### src/rtl/prog_pulse_gen_pkg.sv
// Shared types and default sizing for the programmable multi-channel pulse generator.
package prog_pulse_gen_pkg;

    localparam int unsigned NumChDefault = 4;
    localparam int unsigned CntWDefault  = 8;

    typedef enum logic [1:0] {
        StIdle,
        StPulse,
        StGap
    } ch_state_e;

endpackage

### src/rtl/prog_pulse_gen_if.sv
// Trigger/config inputs and pulse status outputs of the pulse generator, grouped as one bundle.
interface prog_pulse_gen_if
    import prog_pulse_gen_pkg::*;
#(
    parameter int unsigned NUM_CH = NumChDefault,
    parameter int unsigned CNT_W  = CntWDefault
) ();

    logic [NUM_CH-1:0] trigger;
    logic [NUM_CH-1:0] abort;
    logic [CNT_W-1:0]  cfg_width;
    logic [CNT_W-1:0]  cfg_gap;
    logic              cfg_retrig;
    logic [NUM_CH-1:0] pulse;
    logic [NUM_CH-1:0] busy;
    logic [NUM_CH-1:0] done;

    modport master (
        output trigger,
        output abort,
        output cfg_width,
        output cfg_gap,
        output cfg_retrig,
        input  pulse,
        input  busy,
        input  done
    );

    modport slave (
        input  trigger,
        input  abort,
        input  cfg_width,
        input  cfg_gap,
        input  cfg_retrig,
        output pulse,
        output busy,
        output done
    );

endinterface

### src/rtl/prog_pulse_ch.sv
// One pulse channel: trigger edge detect, IDLE/PULSE/GAP sequencer and a saturating down-counter.
module prog_pulse_ch
    import prog_pulse_gen_pkg::*;
#(
    parameter int unsigned CNT_W = CntWDefault
) (
    input  logic             clk,
    input  logic             rst,
    input  logic             trigger_i,
    input  logic             abort_i,
    input  logic [CNT_W-1:0] cfg_width_i,
    input  logic [CNT_W-1:0] cfg_gap_i,
    input  logic             cfg_retrig_i,
    output logic             pulse_o,
    output logic             busy_o,
    output logic             done_o
);

    ch_state_e        state_q, state_d;
    logic [CNT_W-1:0] cnt_q, cnt_d;
    logic [CNT_W-1:0] gap_q, gap_d;
    logic             trig_prev_q, trig_prev_d;
    logic             pulse_q, pulse_d;
    logic             busy_q, busy_d;
    logic             done_q, done_d;

    logic             edge_det;
    logic             last_cnt;
    logic             width_nz;
    logic             pulse_end;
    logic [CNT_W-1:0] cnt_dec;

    assign edge_det    = trigger_i & ~trig_prev_q;
    assign trig_prev_d = trigger_i;
    assign width_nz    = (cfg_width_i != '0);
    assign last_cnt    = (cnt_q <= CNT_W'(1));
    assign cnt_dec     = (cnt_q != '0) ? (cnt_q - CNT_W'(1)) : '0;

    // History resets to 1 so a trigger already high when reset drops is not an edge.
    always_ff @(posedge clk) begin
        if (rst) begin
            state_q     <= StIdle;
            cnt_q       <= '0;
            gap_q       <= '0;
            trig_prev_q <= 1'b1;
            pulse_q     <= 1'b0;
            busy_q      <= 1'b0;
            done_q      <= 1'b0;
        end else begin
            state_q     <= state_d;
            cnt_q       <= cnt_d;
            gap_q       <= gap_d;
            trig_prev_q <= trig_prev_d;
            pulse_q     <= pulse_d;
            busy_q      <= busy_d;
            done_q      <= done_d;
        end
    end

    always_comb begin
        state_d   = state_q;
        cnt_d     = cnt_q;
        gap_d     = gap_q;
        pulse_end = 1'b0;
        unique case (state_q)
            StIdle: begin
                if (edge_det && width_nz) begin
                    state_d = StPulse;
                    cnt_d   = cfg_width_i;
                    gap_d   = cfg_gap_i;
                end
            end
            StPulse: begin
                if (abort_i) begin
                    state_d = StIdle;
                    cnt_d   = '0;
                end else if (edge_det && cfg_retrig_i && width_nz) begin
                    // Reload counts the cycles still to come after this one.
                    cnt_d = cfg_width_i;
                end else if (last_cnt) begin
                    pulse_end = 1'b1;
                    if (gap_q != '0) begin
                        state_d = StGap;
                        cnt_d   = gap_q;
                    end else begin
                        state_d = StIdle;
                        cnt_d   = '0;
                    end
                end else begin
                    cnt_d = cnt_dec;
                end
            end
            StGap: begin
                if (abort_i || last_cnt) begin
                    state_d = StIdle;
                    cnt_d   = '0;
                end else begin
                    cnt_d = cnt_dec;
                end
            end
            default: begin
                state_d = StIdle;
                cnt_d   = '0;
            end
        endcase
    end

    always_comb begin
        pulse_d = (state_d == StPulse);
        busy_d  = (state_d != StIdle);
        done_d  = pulse_end;
    end

    assign pulse_o = pulse_q;
    assign busy_o  = busy_q;
    assign done_o  = done_q;

endmodule

### src/rtl/prog_pulse_gen.sv
// Programmable pulse generator: NUM_CH independent channels sharing one width/gap/retrigger config.
module prog_pulse_gen
    import prog_pulse_gen_pkg::*;
#(
    parameter int unsigned NUM_CH = NumChDefault,
    parameter int unsigned CNT_W  = CntWDefault
) (
    input logic             clk,
    input logic             rst,
    prog_pulse_gen_if.slave bus
);

    logic [NUM_CH-1:0] pulse_w;
    logic [NUM_CH-1:0] busy_w;
    logic [NUM_CH-1:0] done_w;

    for (genvar i = 0; i < NUM_CH; i++) begin : g_ch
        prog_pulse_ch #(
            .CNT_W(CNT_W)
        ) u_ch (
            .clk         (clk),
            .rst         (rst),
            .trigger_i   (bus.trigger[i]),
            .abort_i     (bus.abort[i]),
            .cfg_width_i (bus.cfg_width),
            .cfg_gap_i   (bus.cfg_gap),
            .cfg_retrig_i(bus.cfg_retrig),
            .pulse_o     (pulse_w[i]),
            .busy_o      (busy_w[i]),
            .done_o      (done_w[i])
        );
    end

    assign bus.pulse = pulse_w;
    assign bus.busy  = busy_w;
    assign bus.done  = done_w;

endmodule
### src/flat_wrapper.sv
// flat-port wrapper written by rule: the top's interface ports become plain ports
module prog_pulse_gen_flat import prog_pulse_gen_pkg::*;
#(
    parameter int unsigned NUM_CH = NumChDefault,
    parameter int unsigned CNT_W  = CntWDefault
)
  (clk, rst, bus_trigger, bus_abort, bus_cfg_width, bus_cfg_gap, bus_cfg_retrig, bus_pulse, bus_busy, bus_done);
  prog_pulse_gen_if #(.NUM_CH(NUM_CH), .CNT_W(CNT_W)) bus_i ();
  input logic clk;
  input logic rst;
  input wire logic [$bits(bus_i.trigger)-1:0] bus_trigger;
  input wire logic [$bits(bus_i.abort)-1:0] bus_abort;
  input wire logic [$bits(bus_i.cfg_width)-1:0] bus_cfg_width;
  input wire logic [$bits(bus_i.cfg_gap)-1:0] bus_cfg_gap;
  input wire logic [$bits(bus_i.cfg_retrig)-1:0] bus_cfg_retrig;
  output wire logic [$bits(bus_i.pulse)-1:0] bus_pulse;
  output wire logic [$bits(bus_i.busy)-1:0] bus_busy;
  output wire logic [$bits(bus_i.done)-1:0] bus_done;
  assign bus_i.trigger = bus_trigger;
  assign bus_i.abort = bus_abort;
  assign bus_i.cfg_width = bus_cfg_width;
  assign bus_i.cfg_gap = bus_cfg_gap;
  assign bus_i.cfg_retrig = bus_cfg_retrig;
  assign bus_pulse = bus_i.pulse;
  assign bus_busy = bus_i.busy;
  assign bus_done = bus_i.done;
  prog_pulse_gen #(.NUM_CH(NUM_CH), .CNT_W(CNT_W)) u_core (.clk(clk), .rst(rst), .bus(bus_i));
endmodule
### config.mk
export PLATFORM = ihp-sg13g2
export DESIGN_NAME = prog_pulse_gen_flat
export DESIGN_NICKNAME = d
export VERILOG_FILES = /design/src/rtl/prog_pulse_gen_pkg.sv /design/src/rtl/prog_pulse_gen_if.sv /design/src/rtl/prog_pulse_ch.sv /design/src/rtl/prog_pulse_gen.sv /design/src/flat_wrapper.sv
export SDC_FILE = /design/constraint.sdc
export NUM_CORES = 1
export LEC_CHECK = 0
export BUFFER_PORTS_ARGS = -buffer_cell sg13g2_buf_4
export CORE_MARGIN = 22
export CORE_UTILIZATION = 50
export DETAILED_ROUTE_END_ITERATION = 12
export PLACE_DENSITY = 0.73
export SLEW_MARGIN = 10
export SYNTH_ARGS = -nofsm -noshare
export SYNTH_HDL_FRONTEND = slang
export SYNTH_SLANG_ARGS = --single-unit
### constraint.sdc
create_clock -name clk -period 1.4 [get_ports clk]
set_input_delay 0.07 -clock clk [delete_from_list [all_inputs] [get_ports clk]]
set_output_delay 0.07 -clock clk [all_outputs]
set_load 0.01 [all_outputs]
==> impl_metrics.py <==
metrics = {
    "status": {
        "run_status": "finished, violations left",
        "violations": "max-fanout violations, negative setup slack",
    },
    "finish": {
        "n_antenna_cell": 0,
        "final_cell_mix": "101 x nand2_1, 84 x tiehi, 82 x buf_1",
        "fin_cells": 822,
        "layout_commonest_cell": "nand2_1",
        "area_growth_pct": 23.27,
        "drive_gt1_share_pct": 10.46,
        "final_nets": 839,
    },
    "routing": {
        "drtAntennaViolNets": 0,
        "vias": 4927,
        "wl_um": 19240,
        "firstDrtPassIters": 5,
        "drt-wirelength-per-cell_um": 23.40,
        "drtIter0Drc": 301,
        "drc": 0,
        "viasPerCell": 5.994,
    },
    "logic_synthesis": {
        "postSynthCellCount": 619,
        "yosys.area.top_type": "dfrbpq_1",
        "synth_area_um2": 9043,
        "synth_top_area_share_pct": 45.51,
        "syn_area_per_cell_um2": 14.61,
        "synthTopCellsByArea": "dfrbpq_1 46%, nand2_1 8.1%, a21oi_1 6.1%",
        "synth_seq_cells": 84,
        "yosysSeqAreaShare_pct": 45.51,
        "synth_flop_cell": "dfrbpq_1",
        "ys_types": 32,
        "ys_warn_count": 1,
    },
    "clock_tree": {
        "cts_made_buffers": 17,
        "cts_max_path_buffers": 2,
        "cts-root-buf": "buf_4",
        "cts_tree": "built",
        "clk_latency_ns": 0.33,
        "htree_levels": 4,
        "cts_sinks": 84,
        "clk_pin_slew_ns": 0.04,
    },
    "timing": {
        "worst_pin_slew_ns": 0.4853,
        "rsz0062_at_grt": "true",
        "drv_slew": 0,
        "timing.fmax_mhz": 704.7,
        "final.period_utilization_pct": 101.4,
        "relSlewSlack_pct": 80.64,
        "setup_viol": 6,
        "clock_skew_ns": 0.003998,
        "period_needed_ns": 1.419,
        "finalSetupTns_ns": -0.06336,
        "drv_fanout": 1,
        "setup_ws_ns": -0.01913,
        "hold_viol": 0,
    },
    "global_route": {
        "grt_max_degree": 17,
        "grt.total_usage_pct": 8.227,
        "antenna_found_initial": 0,
        "grt-ovfl-total": 0,
        "grt_pass1_vias": 4813,
        "grt_pass1_wl_um": 30070,
    },
    "floorplan": {
        "rows": 35,
        "dieArea_um2": 31860,
        "tapCellCount": 0,
        "core_um2": 17780,
        "initial_core_util_pct": 50.86,
        "die_y_um": 178.5,
        "die_w_um": 178.5,
        "ios": 39,
    },
    "placed_design": {
        "numPortBuffers": 38,
        "placed_cells": 757,
        "dpl.hpwl_um": 14690,
        "gp_congestion": 0.5031,
    },
    "pwr": {
        "ir_worst_vdd_uv": 8887,
        "powerDensity_nw_per_um2": 509.9,
        "p_leak_nw": 468.0,
    },
    "critical_path": {
        "critPathMaxFanout": 8,
        "cp-start-kind": "register",
        "path_class": "register to register",
        "worstPathArrival_ns": 1.61,
        "cp.required_ns": 1.59,
        "critPathMaxStageDelay_ns": 0.20,
        "cp_slowest_cell": "nand4_1",
        "endpoint_kind": "register",
        "crit_chain": "nor4_2 > nand4_1 > nor4_2 > buf_2 > buf_1 > a221oi_1 > a221oi_1",
    },
    "flow_run": {
        "drv_cap": 0,
    },
    "hold_path": {
        "min_path_type": "primary input to register",
    },
}
[final cells by class]
class                   count  area [um^2]
fillers                   957         6633
inverters                  37        201.4
clock inverters            12        65.32
clock buffers              17        391.9
tie cells                  84        609.6
repair buffers            144         1477
multi-input cells         444         4280
flip-flops and latches     84         4122
[flip-flops by register name, summed over array words and instances (netlist names)]
register                      cells
u_core.g_ch.u_ch.pulse_o          4
u_core.g_ch.u_ch.busy_o           4
u_core.g_ch.u_ch.state_q          4
u_core.g_ch.u_ch.gap_q           32
u_core.g_ch.u_ch.done_o           4
u_core.g_ch.u_ch.trig_prev_q      4
u_core.g_ch.u_ch.cnt_q           32
[cell usage after synthesis, drive strengths merged, types with 15 or more instances]
| cell | n |
|---|---|
| buf | 53 |
| or2 | 15 |
| and2 | 18 |
| a221oi | 23 |
| nor3 | 16 |
| a21oi | 66 |
| nor2 | 31 |
| dfrbpq | 84 |
| nand2 | 102 |
| inv | 37 |
| nor4 | 19 |
| o21ai | 56 |
| a22oi | 34 |
[power by group]
group | switching, mW | total, mW | internal [mW]
combinational | 0.402 | 0.695 | 0.293
clock | 0.659 | 1.55 | 0.887
sequential | 0.0650 | 3.44 | 3.38
total | 1.13 | 5.68 | 4.56
[path summary, 6_finish.rpt]
path                           startpoint                        endpoint  slack [ns]  cells past startpoint
max          u_core.g_ch[0].u_ch.cnt_q[4]    u_core.g_ch[0].u_ch.cnt_q[0]       -0.02                      7
min                          bus_abort[3]  u_core.g_ch[3].u_ch.state_q[1]        0.02                      4
max reg2reg  u_core.g_ch[0].u_ch.cnt_q[4]    u_core.g_ch[0].u_ch.cnt_q[0]       -0.02                      7
min reg2reg  u_core.g_ch[1].u_ch.gap_q[7]    u_core.g_ch[1].u_ch.gap_q[7]        0.32                      2
[critical path, delay by kind of cell, from the launching register on]
| family | cells | cell delay [ns] |
|---|---|---|
| AND/OR/NAND/NOR | 3 | 0.55 |
| flip-flops | 1 | 0.19 |
| AO/OA/AOI/OAI | 2 | 0.25 |
| buffers and inverters | 2 | 0.27 |
[metrics by stage]
step | setup slack (ns) | utilization, % | area, um^2 | hold slack (ns) | power, mW
CTS | 0.004000 | 61.88 | 11000 | 0.006808 | 5.683
global placement | -0.01351 | 57.69 | 10260 | 0.2616 | 4.075
floorplan | 0.04707 | - | 9645 | 0.1752 | 3.884
global route | -0.1265 | 62.69 | 11150 | 0.009765 | 5.889
detailed placement | -0.06971 | 57.69 | 10260 | 0.2658 | 4.099
finish | -0.01913 | 62.69 | 11150 | 0.01949 | 5.684
[cells by family (layout without fill, tap and decap cells)]
group / after synthesis / count (layout) / synth area share, %
buffers and inverters: 90 / 210 / 7.365
XOR/XNOR: 1 / 1 / 0.1605
AO/OA/AOI/OAI: 193 / 193 / 22.28
multiplexers: 1 / 1 / 0.2007
other: 1 / 84 / 0.08027
AND/OR/NAND/NOR: 249 / 249 / 24.40
flip-flops: 84 / 84 / 45.51
[routing by layer]
layer	GRT usage, %	up-vias	wire (um)
Metal1	-	2530	-
Metal2	20.74	2226	9758
Metal3	12.89	171	8587
Metal4	0.2465	0	890
Metal5	0	-	0
[what timing repair did]
action | 4_1_cts | 5_1_grt
pin swaps | 7 | 21
setup endpoints to repair | 7 | 16
hold buffers | 13 | 1
gates resized for setup | 1 | 8
endpoints found under the hold margin | 36 | 1
setup buffers | 10 | 14
(Power assumes the default switching activity.)
